--- src/rtl/snn_pkg.sv ---
// Shared types and constants for the time-multiplexed LIF neuron scheduler.
package snn_pkg;

  localparam int V_W = 8;
  localparam int MAX_NEURONS = 8;
  localparam logic [V_W-1:0] THRESH_DEFAULT = 8'd128;
  localparam int LEAK_SHIFT_DEFAULT = 3;

  typedef enum logic [1:0] {
    ST_IDLE,
    ST_UPDATE,
    ST_DONE
  } state_t;

endpackage

--- src/rtl/snn_tdm_scheduler_lif_update.sv ---
// Combinational leaky-integrate-and-fire step: scaled input, leak, saturate, fire/reset.
module lif_update
  import snn_pkg::*;
#(
  parameter logic [V_W-1:0] THRESH     = THRESH_DEFAULT,
  parameter int             LEAK_SHIFT = LEAK_SHIFT_DEFAULT
) (
  input  logic [V_W-1:0] i_v,
  input  logic [7:0]     i_in,
  input  logic [7:0]     i_w,
  output logic [V_W-1:0] o_v_next,
  output logic           o_fire
);

  logic [15:0]    w_prod;
  logic [V_W-1:0] w_p;
  logic [V_W:0]   w_sum;
  logic [V_W-1:0] w_sat;

  always_comb begin
    w_prod = {8'd0, i_in} * {8'd0, i_w};
    w_p    = w_prod[15:8];
    // v - (v >> k) never goes negative, so 9 bits hold the sum without wrap
    w_sum  = {1'b0, i_v} - {1'b0, (i_v >> LEAK_SHIFT)} + {1'b0, w_p};
    w_sat  = w_sum[V_W] ? '1 : w_sum[V_W-1:0];
    o_fire = (w_sat >= THRESH);
    o_v_next = o_fire ? '0 : w_sat;
  end

endmodule

--- src/rtl/snn_tdm_scheduler.sv ---
// N virtual LIF neurons sharing one update datapath, one neuron per cycle per tick.
// Optional feature macro: SNN_REFRACTORY_EN (one-timestep refractory period after a spike).
module snn_tdm_scheduler
  import snn_pkg::*;
#(
  parameter int             N_NEURONS  = 4,
  parameter logic [V_W-1:0] THRESH     = THRESH_DEFAULT,
  parameter int             LEAK_SHIFT = LEAK_SHIFT_DEFAULT
) (
  input  logic                 clk,
  input  logic                 rst_n,
  input  logic                 tick_i,
  input  logic [7:0]           in_i,
  input  logic                 cfg_we_i,
  input  logic [2:0]           cfg_addr_i,
  input  logic [7:0]           cfg_wdata_i,
  output logic                 busy_o,
  output logic [N_NEURONS-1:0] spike_o,
  output logic                 spike_valid_o,
  output logic                 overrun_o
);

  state_t r_state, w_state_nxt;

  logic [2:0]           r_idx;
  logic [7:0]           r_in;
  logic [N_NEURONS-1:0] r_acc;
  logic [N_NEURONS-1:0] r_spike;
  logic                 r_ovr;
  logic [V_W-1:0]       r_v [MAX_NEURONS];
  logic [7:0]           r_w [MAX_NEURONS];

  logic                 w_last;
  logic                 w_accept;
  logic                 w_drop;
  logic                 w_cfg_ok;
  logic [N_NEURONS-1:0] w_mask;
  logic [V_W-1:0]       w_v_nxt;
  logic                 w_fire;
  logic [V_W-1:0]       w_v_store;
  logic                 w_fire_eff;
  logic [N_NEURONS-1:0] w_acc_nxt;

  lif_update #(
    .THRESH     (THRESH),
    .LEAK_SHIFT (LEAK_SHIFT)
  ) u_lif (
    .i_v      (r_v[r_idx]),
    .i_in     (r_in),
    .i_w      (r_w[r_idx]),
    .o_v_next (w_v_nxt),
    .o_fire   (w_fire)
  );

`ifdef SNN_REFRACTORY_EN
  logic [N_NEURONS-1:0] r_refr;
  logic                 w_refr_hit;

  always_comb begin
    w_refr_hit = |(r_refr & w_mask);
    w_fire_eff = w_fire & ~w_refr_hit;
    w_v_store  = w_refr_hit ? '0 : w_v_nxt;
  end

  always_ff @(posedge clk or negedge rst_n) begin
    if (!rst_n) begin
      r_refr <= '0;
    end else if (r_state == ST_UPDATE) begin
      r_refr <= (r_refr & ~w_mask) | (w_fire_eff ? w_mask : '0);
    end
  end
`else
  always_comb begin
    w_fire_eff = w_fire;
    w_v_store  = w_v_nxt;
  end
`endif

  always_comb begin
    w_last    = (r_idx == 3'(N_NEURONS - 1));
    w_accept  = tick_i && (r_state == ST_IDLE);
    w_drop    = tick_i && (r_state != ST_IDLE);
    w_cfg_ok  = cfg_we_i && ({29'd0, cfg_addr_i} < 32'(N_NEURONS));
    w_mask    = {{(N_NEURONS-1){1'b0}}, 1'b1} << r_idx;
    w_acc_nxt = w_fire_eff ? (r_acc | w_mask) : r_acc;
  end

  always_ff @(posedge clk or negedge rst_n) begin
    if (!rst_n) begin
      r_state <= ST_IDLE;
    end else begin
      r_state <= w_state_nxt;
    end
  end

  always_comb begin
    w_state_nxt   = r_state;
    busy_o        = (r_state != ST_IDLE);
    spike_valid_o = 1'b0;
    case (r_state)
      ST_IDLE:   if (tick_i) w_state_nxt = ST_UPDATE;
      ST_UPDATE: if (w_last) w_state_nxt = ST_DONE;
      ST_DONE: begin
        spike_valid_o = 1'b1;
        w_state_nxt   = ST_IDLE;
      end
      default:   w_state_nxt = ST_IDLE;
    endcase
  end

  // spike_o is loaded on entry to DONE so it is stable during the valid pulse
  always_ff @(posedge clk or negedge rst_n) begin
    if (!rst_n) begin
      r_idx   <= '0;
      r_in    <= '0;
      r_acc   <= '0;
      r_spike <= '0;
      r_ovr   <= 1'b0;
      for (int unsigned i = 0; i < MAX_NEURONS; i++) begin
        r_v[i] <= '0;
        r_w[i] <= '0;
      end
    end else begin
      if (w_cfg_ok) r_w[cfg_addr_i] <= cfg_wdata_i;
      if (w_drop) r_ovr <= 1'b1;
      if (w_accept) begin
        r_in  <= in_i;
        r_idx <= '0;
        r_acc <= '0;
      end
      if (r_state == ST_UPDATE) begin
        r_v[r_idx] <= w_v_store;
        r_acc      <= w_acc_nxt;
        if (w_last) begin
          r_idx   <= '0;
          r_spike <= w_acc_nxt;
        end else begin
          r_idx <= r_idx + 3'd1;
        end
      end
    end
  end

  always_comb begin
    spike_o   = r_spike;
    overrun_o = r_ovr;
  end

endmodule

--- config.mk ---
export PLATFORM = ihp-sg13g2
export DESIGN_NAME = snn_tdm_scheduler
export DESIGN_NICKNAME = d
export VERILOG_FILES = /design/src/rtl/snn_pkg.sv /design/src/rtl/snn_tdm_scheduler_lif_update.sv /design/src/rtl/snn_tdm_scheduler.sv
export SDC_FILE = /design/constraint.sdc
export NUM_CORES = 1
export LEC_CHECK = 0
export ABC_AREA = 1
export BUFFER_PORTS_ARGS = -buffer_cell sg13g2_buf_4
export CORE_MARGIN = 17
export CORE_UTILIZATION = 55
export DETAILED_ROUTE_END_ITERATION = 8
export PLACE_DENSITY = 0.82
export SLEW_MARGIN = 20
export SYNTH_ARGS = -nofsm -noshare
export SYNTH_HDL_FRONTEND = slang
export SYNTH_SLANG_ARGS = --single-unit
--- constraint.sdc ---
create_clock -name clk -period 3.4 [get_ports clk]
set_input_delay 0 -clock clk [delete_from_list [all_inputs] [get_ports clk]]
set_output_delay 0 -clock clk [all_outputs]
set_load 0.01 [all_outputs]
==> run metrics, run 1 <==
Root Buffer buf_8; Clock Skews 0.01382 ns; flip-flop and latch count after synthesis 110; fraction of post-synthesis cell area in the top cell type by area 39.27%; setup slack on the worst flop-to-flop path -0.56 ns; Setup Crit Path Kind reg2reg; path category of the worst min-delay check in2reg; boundary pin count 30; first-pass GRT wire length 47,120 um; least setup slack across all paths after layout -0.5594 ns; cell area reported after detailed placement 15,420 sq um; area growth from synthesis to layout 28.49%; clock transition at the registers of the reported paths 0.03 ns; vias after detailed routing 8,202; crit path max-delay cell type dfrbpq_2; half-perimeter wire length after placement 20,630 um; Worst Tran Pin Value 0.2946 ns; detail-routed net length per standard cell 21.80 um; vias per cell 5.952; number of buffers on the longest clock path 2; nets in the synthesized netlist 1,056; Area contributors post-synth dfrbpq_1, nand2_1, o21ai_1; endpoints failing hold 0; syn avg cell area 13.28 sq um; placeable core region 24,400 sq um; min cycle time layout 3.959 ns; most numerous cell types in the synthesized netlist nand2_1, dfrbpq_1, o21ai_1, nor2_1, nand3_1; Critical R2R Launch r_idx[1]; number of buffers and inverters on the critical path 24; startpoint kind of the worst setup timing path flop; cell type contributing the most total cell area after synthesis dfrbpq_1; most frequently used flop master after synthesis dfrbpq_1; layout filler cell count 1,076; Num CTS Buffers 17; global placement routability congestion 0.4830; die height 192.0 um; cell family with the largest share of critical-path delay buffers and inverters; Starting Density 56.24%; Initial DRT Pass Iterations 5; logic depth of the worst setup path including buffers 41; total number of H-tree levels 4; initial antenna violation count 0; max-cap violations 0; synthesized instance count 1,033; unrepaired setup endpoints after global routing true; Final Net Count 1,388; nature of the critical path endpoint flop; headroom to the max-slew limit 88.25%; number of DRC violations after detailed routing 0; most used standard cell by instance count after synthesis nand2_1; most used cell, CP buf_1; depth of the most critical reg-to-reg path 41; maximum cell stage delay along the critical path 0.21 ns; vias in the first global route 7,677; number of well taps 0; start point of the critical path r_idx[1]; post-detailed-routing wire length 30,040 um; sequential area share after synthesis 39.27%; clock latency of the later-clocked register in the worst-skew pair 0.31 ns; count of clock tree sinks 110; clock tree from TritonCTS built; global router's overall resource usage 10.73%; final clock period utilization by the worst path 116.5%; required time worst endpoint 3.55 ns; final total negative setup slack -30.09 ns; proportion of layout cells with a drive suffix above 1 16.62%; pin count of the biggest net entering global routing 17; area of the die 36,850 sq um; maximum fanout count along the critical path 8; buffers added on ports 29; count of final setup violators 63; FF-to-FF End r_acc[1]; Final Slew Violations 0; die width 192.0 um; number of standard-cell rows in the floorplan 41; number of warnings printed during yosys synthesis 1; residual antenna-violating net count after detailed routing 0; Max Clock Freq 252.6 MHz; Data arrival, critical path 4.11 ns; violations in the final reports fanout limit, setup timing; run status finished with violations; Setup crit end r_acc[1]; antenna cells 0; post-route cell area 17,630 sq um; number of distinct library cells after synthesis 32; Iteration-0 DRC Markers 732; GRT Residual Overflow 0; max-fanout violation count 1; post-synthesis instance area 13,720 sq um; utilization after layout 72.26%
[metrics by stage]
| step | cells | hold WS (ns) | setup WS (ns) |
|---|---|---|---|
| 6_report | 1378 | 0.1584 | -0.5594 |
| 5_1_grt | 1378 | 0.2013 | -0.7997 |
| 4_1_cts | 1352 | 0.1377 | -0.3231 |
| 3_5_place_dp | 1245 | 0.1828 | -0.4246 |
| 3_3_place_gp | 1245 | 0.1767 | -0.2478 |
| 2_1_floorplan | 1033 | 0.09701 | -0.01532 |
[sequential cells by signal, summed over array words and instances, names as in the netlist]
signal,flops
r_acc,4
r_state,2
r_idx,3
overrun_o,1
r_w,32
spike_o,4
r_v,56
r_in,8
[final cells by class]
type | count | area, sq um | share of cell area (%)
flip-flops and latches | 110 | 5392 | 30.58
inverters | 80 | 469.9 | 2.665
multi-input cells | 807 | 7749 | 43.95
clock buffers | 30 | 843.7 | 4.785
clock inverters | 2 | 10.89 | 0.06174
repair buffers | 349 | 3166 | 17.96
[layer usage]
metal	wire [um]	share of wire (%)	track usage, %
Metal5	44	0.15	0
Metal4	2308	7.7	0.5078
Metal3	11850	39	15.33
Metal2	15830	53	28.59
[worst register-to-register path, delay by kind of cell (launching register included)]
family                    cells  stage delay, ns
and+or+nand+nor              11            0.74
xor gates and xnor gates      1            0.14
buffers and inverters        24            2.08
AOI/OAI and AO/OA             5            0.66
DFF                           1            0.21
[how the worst min path moves through the flow]
stage / start / endpoint / slack [ns] / cells after the start
floorplan: rst_n / overrun_o / 0.1 / 0
global placement: in_i[1] / r_in[1] / 0.18 / 3
detailed placement: in_i[1] / r_in[1] / 0.18 / 3
CTS: cfg_we_i / r_w[46] / 0.14 / 6
global route: cfg_we_i / r_w[34] / 0.20 / 6
finish: cfg_we_i / r_w[34] / 0.16 / 6
[kinds of logic (layout without fill, tap and decap cells)]
group                     count (synthesis)  count (layout)  share of synthesized area (%)
and+or+nand+nor                         539             539                          32.58
DFF                                     110             110                          39.27
buffers and inverters                   116             461                          6.400
AOI/OAI and AO/OA                       190             190                          13.49
xor gates and xnor gates                 78              78                          8.251
[cell usage in the layout, fill, tap and decap left out, drive strengths merged]
| cell type | count |
|---|---|
| buf | 353 |
| nand2 | 297 |
| dfrbpq | 110 |
| o21ai | 105 |
| nor2 | 91 |
| inv | 82 |
| nand3 | 76 |
| a21oi | 45 |
| xor2 | 41 |
| xnor2 | 37 |
| dlygate4sd3 | 26 |
| nand2b | 24 |
| a22oi | 22 |
| nor2b | 16 |
| and2 | 14 |
| a21o | 11 |
| nor3 | 11 |
| a221oi | 7 |
| nand3b | 4 |
| or2 | 2 |
| and3 | 2 |
| nand4 | 2 |
[timing repair]
item,4_1_cts,5_1_grt
setup buffers,51,29
gates cloned,0,0
hold buffers,26,0
setup endpoints to repair,63,63
pin swaps,54,81
endpoints found under the hold margin,42,0
resized for setup,42,48
Power of run 1 is not shown: default switching activity piles up to over one toggle a cycle in this logic, so the estimate is an artifact.
==> inputs of run 2 (changes only) <==
- CORE_ASPECT_RATIO: default -> 0.7
- CTS_CLUSTER_DIAMETER: default -> 150
- TNS_END_PERCENT: default -> 1
==> run metrics, run 2 (synthesized netlist as in run 1, its figures left out) <==
least setup slack across all paths after layout -0.5323 ns (was -0.5594 ns); number of buffers on the longest clock path 2 (unchanged); vias per cell 6.063 (was 5.952); GRT Residual Overflow 0 (unchanged); vias in the first global route 7,807 (was 7,677); max-cap violations 0 (unchanged); Root Buffer buf_8 (unchanged); Clock Skews 0.02742 ns (was 0.01382 ns); commonest non-fill, non-tap cell in the layout buf_1 (unchanged); total number of H-tree levels 4 (unchanged); global placement routability congestion 0.4677 (was 0.4830); layout filler cell count 1,066 (was 1,076); Setup Crit Path Kind reg2reg (unchanged); Initial DRT Pass Iterations 5 (unchanged); die width 222.8 um (was 192.0 um); Final Slew Violations 0 (unchanged); maximum cell stage delay along the critical path 0.24 ns (was 0.21 ns); clock transition at the registers of the reported paths 0.03 ns (about the same); buffers added on ports 29 (unchanged); Worst Tran Pin Value 0.2696 ns (was 0.2946 ns); Largest Register r_v (unchanged); startpoint kind of the worst setup timing path flop (unchanged); violations in the final reports fanout limit, setup timing (unchanged); endpoints failing hold 0 (unchanged); area growth from synthesis to layout 27.34% (was 28.49%); required time worst endpoint 3.57 ns (was 3.55 ns); biggest registers after layout r_v x56, r_w x32, r_in x8 (unchanged); run status finished with violations (unchanged); path category of the worst min-delay check in2reg (unchanged); first-pass GRT wire length 47,930 um (was 47,120 um); global router's overall resource usage 10.67% (was 10.73%); most frequent cells in the layout buf_1, nand2_1, dfrbpq_1, o21ai_1 (was buf_1, nand2_1, dfrbpq_1, o21ai_1, nand2_2); Starting Density 56.75% (was 56.24%); clock latency of the later-clocked register in the worst-skew pair 0.31 ns (about the same); clock tree from TritonCTS built (unchanged); Min Hold Slack 0.02298 ns (was 0.1584 ns); count of final setup violators 63 (unchanged); number of well taps 0 (unchanged); proportion of layout cells with a drive suffix above 1 13.90% (was 16.62%); area of the die 37,020 sq um (was 36,850 sq um); boundary pin count 30 (unchanged); final clock period utilization by the worst path 115.7% (was 116.5%); number of flip-flops in the largest register 56 (unchanged); number of standard-cell rows in the floorplan 34 (was 41); nature of the critical path endpoint flop (unchanged); number of DRC violations after detailed routing 0 (unchanged); residual antenna-violating net count after detailed routing 0 (unchanged); depth of the most critical reg-to-reg path 43 (was 41); Max Clock Freq 254.3 MHz (was 252.6 MHz); maximum fanout count along the critical path 8 (unchanged); pin count of the biggest net entering global routing 17 (unchanged); placeable core region 24,180 sq um (was 24,400 sq um); Iteration-0 DRC Markers 648 (was 732); headroom to the max-slew limit 89.25% (was 88.25%); initial antenna violation count 0 (unchanged); max-fanout violation count 1 (unchanged); unrepaired setup endpoints after global routing true (unchanged); count of clock tree sinks 110 (unchanged); Data arrival, critical path 4.10 ns (was 4.11 ns); die height 166.2 um (was 192.0 um); detail-routed net length per standard cell 22.52 um (was 21.80 um); min cycle time layout 3.932 ns (was 3.959 ns); vias after detailed routing 8,330 (was 8,202); Final Net Count 1,385 (was 1,388); half-perimeter wire length after placement 21,570 um (was 20,630 um); hold depth 5 (was 6); crit path max-delay cell type dfrbpq_2 (unchanged); Num CTS Buffers 17 (unchanged); most used cell, CP nand2_2 (was buf_1); post-detailed-routing wire length 30,950 um (was 30,040 um); antenna cells 0 (unchanged)
## run 2: stage by stage
stage	worst slack [ns]	util, %	area [sq um]	std cells	TNS [ns]
floorplan	-0.01532	-	13740	1033	-0.6392
global placement	-0.2667	64.56	15610	1265	-13.08
detailed placement	-0.4295	64.56	15610	1265	-23.69
CTS	-0.3398	70.34	17010	1327	-19.17
global route	-0.8565	72.26	17470	1374	-47.34
finish	-0.5323	72.26	17470	1374	-28.96
## run 2: worst paths after layout
path                       startpoint  slack [ns]  endpoint
max                          r_idx[0]       -0.53    r_v[5]
min                          cfg_we_i        0.02   r_w[61]
max reg2reg                  r_idx[0]       -0.53    r_v[5]
min reg2reg                   r_v[20]        0.29   r_v[20]
max in group asynchronous       rst_n        2.13   r_w[58]
min in group asynchronous       rst_n        0.26   r_v[37]
## run 2: worst max-delay path, delay by kind of cell (launching register included)
family | cells | cell delay, ns
and+or+nand+nor | 31 | 2.24
xor gates and xnor gates | 4 | 0.62
buffers and inverters | 7 | 0.61
DFF | 1 | 0.24
AOI/OAI and AO/OA | 1 | 0.10
## run 2: layout make-up
| cell class | count | area, sq um | share of cell area (%) |
|---|---|---|---|
| Clock buffer | 29 | 836.4 | 4.787 |
| Multi-Input combinational cell | 807 | 7620 | 43.61 |
| Timing Repair Buffer | 346 | 3150 | 18.03 |
| Sequential cell | 110 | 5392 | 30.86 |
| Inverter | 80 | 464.5 | 2.658 |
| Clock inverter | 2 | 10.89 | 0.06230 |
## run 2: layer usage
| metal | up-vias | GRT usage [%] | routed length [um] |
|---|---|---|---|
| Metal5 | - | 0 | 110 |
| Metal4 | 17 | 0.4175 | 2411 |
| Metal3 | 437 | 17.83 | 13500 |
| Metal2 | 3752 | 25.11 | 14930 |
| Metal1 | 4124 | - | - |
## run 2: repair_timing
item,in CTS,in global routing
pin swaps,19,58
setup endpoints to repair,63,63
hold endpoints to repair,44,0
setup buffers,8,47
hold buffers,23,0
gates resized for setup,15,32
Power of run 2 is left out for the same reason.
==> inputs of run 3 (changes only) <==
- CORE_UTILIZATION: 55 -> 60
- PLACE_DENSITY: 0.82 -> 0.85
- clock period: 3.4 -> 4.5 ns (I/O delays scaled with it)
==> run metrics, run 3 (synthesized netlist as in run 1, its figures left out) <==
number of well taps 0 (unchanged); startpoint kind of the worst setup timing path flop (unchanged); count of final setup violators 0 (was 63); crit path max-delay cell type dfrbpq_2 (unchanged); Max Clock Freq 242.5 MHz (was 254.3 MHz); Final Net Count 1,156 (was 1,385); required time worst endpoint 4.66 ns (was 3.57 ns); setup slack on the worst flop-to-flop path 0.38 ns (was -0.53 ns); Largest Register r_v (unchanged); boundary pin count 30 (unchanged); Metal2 routed wirelength after detailed routing 12,750 um (was 14,930 um); vias in the first global route 7,057 (was 7,807); Starting Density 63.02% (was 56.75%); buffers added on ports 29 (unchanged); violations in the final reports fanout limit (was fanout limit, setup timing); clock transition at the registers of the reported paths 0.03 ns (about the same); Worst Tran Pin Value 0.4388 ns (was 0.2696 ns); die height 160.5 um (was 166.2 um); antenna cells 0 (unchanged); headroom to the max-slew limit 82.50% (was 89.25%); path category of the worst min-delay check in2reg (unchanged); depth of the most critical reg-to-reg path 42 (was 43); number of DRC violations after detailed routing 0 (unchanged); residual antenna-violating net count after detailed routing 0 (unchanged); final total negative setup slack 0 ns (was -28.96 ns); utilization after layout 70.44% (was 72.26%); first-pass GRT wire length 43,090 um (was 47,930 um); Iteration-0 DRC Markers 473 (was 648); Post-Place Setup Slack 0.1926 ns (was -0.4295 ns); number of flip-flops in the largest register 56 (unchanged); post-detailed-routing wire length 26,840 um (was 30,950 um); Critical R2R Launch r_idx[1] (was r_idx[0]); commonest non-fill, non-tap cell in the layout nand2_1 (was buf_1); startpoint of the lowest-slack hold path cfg_addr_i[1] (was cfg_we_i); Root Buffer buf_8 (unchanged); nature of the critical path endpoint flop (unchanged); clock latency of the later-clocked register in the worst-skew pair 0.30 ns (was 0.31 ns); area growth from synthesis to layout 11.77% (was 27.34%); global router's overall resource usage 10.51% (was 10.67%); Final Slew Violations 0 (unchanged); max-fanout violation count 1 (unchanged); global placement routability congestion 0.4769 (was 0.4677); Clock Skews 0.007090 ns (was 0.02742 ns); pin count of the biggest net entering global routing 17 (unchanged); Data arrival, critical path 4.28 ns (was 4.10 ns); clock tree from TritonCTS built (unchanged); amount of wire on Metal4 after detailed routing 1318 um (was 2411 um); number of buffers and inverters on the critical path 7 (unchanged); number of buffers on the longest clock path 2 (unchanged); Metal3 Routed Length 12,730 um (was 13,500 um); Initial DRT Pass Iterations 5 (unchanged); Setup Crit Path Kind reg2reg (unchanged); most used cell, CP nand2_2 (unchanged); FF-to-FF End r_v[51] (was r_v[5]); Worst Hold Endpoint r_w[36] (was r_w[61]); least setup slack across all paths after layout 0.3770 ns (was -0.5323 ns); endpoints failing hold 0 (unchanged); vias after detailed routing 7,095 (was 8,330); initial antenna violation count 0 (unchanged); area of the die 34,470 sq um (was 37,020 sq um); placeable core region 21,770 sq um (was 24,180 sq um); count of clock tree sinks 110 (unchanged); biggest registers after layout r_v x56, r_w x32, r_in x8 (unchanged); max-cap violations 0 (unchanged); cell family with the largest share of critical-path delay simple AND/OR/NAND/NOR gates (unchanged); half-perimeter wire length after placement 20,180 um (was 21,570 um); number of non-filler instances in the completed layout 1,133 (was 1,374); proportion of layout cells with a drive suffix above 1 11.30% (was 13.90%); Num CTS Buffers 17 (unchanged); total number of H-tree levels 4 (unchanged); final clock period utilization by the worst path 91.62% (was 115.7%); maximum cell stage delay along the critical path 0.23 ns (was 0.24 ns); run status finished with violations (unchanged); min cycle time layout 4.123 ns (was 3.932 ns); most frequent cells in the layout nand2_1, dfrbpq_1, o21ai_1, nor2_1, inv_1 (was buf_1, nand2_1, dfrbpq_1, o21ai_1); number of standard-cell rows in the floorplan 32 (was 34); die width 214.8 um (was 222.8 um); placed insts 1,084 (was 1,265); detail-routed net length per standard cell 23.69 um (was 22.52 um); hold depth 4 (was 5); vias per cell 6.262 (was 6.063); maximum fanout count along the critical path 7 (was 8); GRT Residual Overflow 0 (unchanged)
==> run 3: cell count changes in the layout (fill, tap and decap cells not counted), sizes merged <==
cell,before,now
buf,352,112
dlygate4sd3,23,22
==> run 3: timing repair <==
item / in CTS / in global routing
gates resized for setup: 0 / 7
hold buffers: 22 / 0
setup endpoints to repair: 0 / 59
hold endpoints to repair: 42 / 0
setup buffers: 0 / 8
==> run 3: tightest hold or removal path: stages <==
cell and delay [ns]:
buf_4 0.06, nand3_1 0.05, buf_1 0.17, o21ai_1 0.08
==> run 3: per-layer routing <==
| metal | global-route usage, % | part of all wire, % |
|---|---|---|
| Metal2 | 24.11 | 48 |
| Metal3 | 18.19 | 47 |
| Metal4 | 0.2902 | 4.9 |
| Metal5 | 0 | 0.12 |
==> run 3: metrics by stage <==
stage          instance area (sq um)  hold WS (ns)
2_1_floorplan                  13720       0.09701
3_3_place_gp                   14140        0.1849
3_5_place_dp                   14140        0.1838
4_1_cts                        15260       0.07999
5_1_grt                        15340        0.1139
6_report                       15340        0.1068
==> run 3: final cells by class <==
| class | instances | area [sq um] |
|---|---|---|
| Multi-Input combinational cell | 807 | 7463 |
| Fill cell | 1053 | 6436 |
| Inverter | 80 | 455.4 |
| Clock buffer | 17 | 749.3 |
| Timing Repair Buffer | 117 | 1268 |
| Sequential cell | 110 | 5391 |
| Clock inverter | 2 | 10.89 |
==> run 3: how the worst max path moves through the flow <==
stage | start | to | slack, ns | depth (start not counted)
3_5_place_dp | r_idx[1] | r_v[51] | 0.19 | 40
2_1_floorplan | r_idx[1] | r_v[35] | 1.08 | 42
6_report | r_idx[1] | r_v[51] | 0.38 | 42
5_1_grt | r_idx[1] | r_v[59] | -0.02 | 41
3_3_place_gp | r_idx[1] | r_v[51] | 0.42 | 36
4_1_cts | r_idx[1] | r_v[43] | 0.18 | 40
Power of run 3 is left out for the same reason.
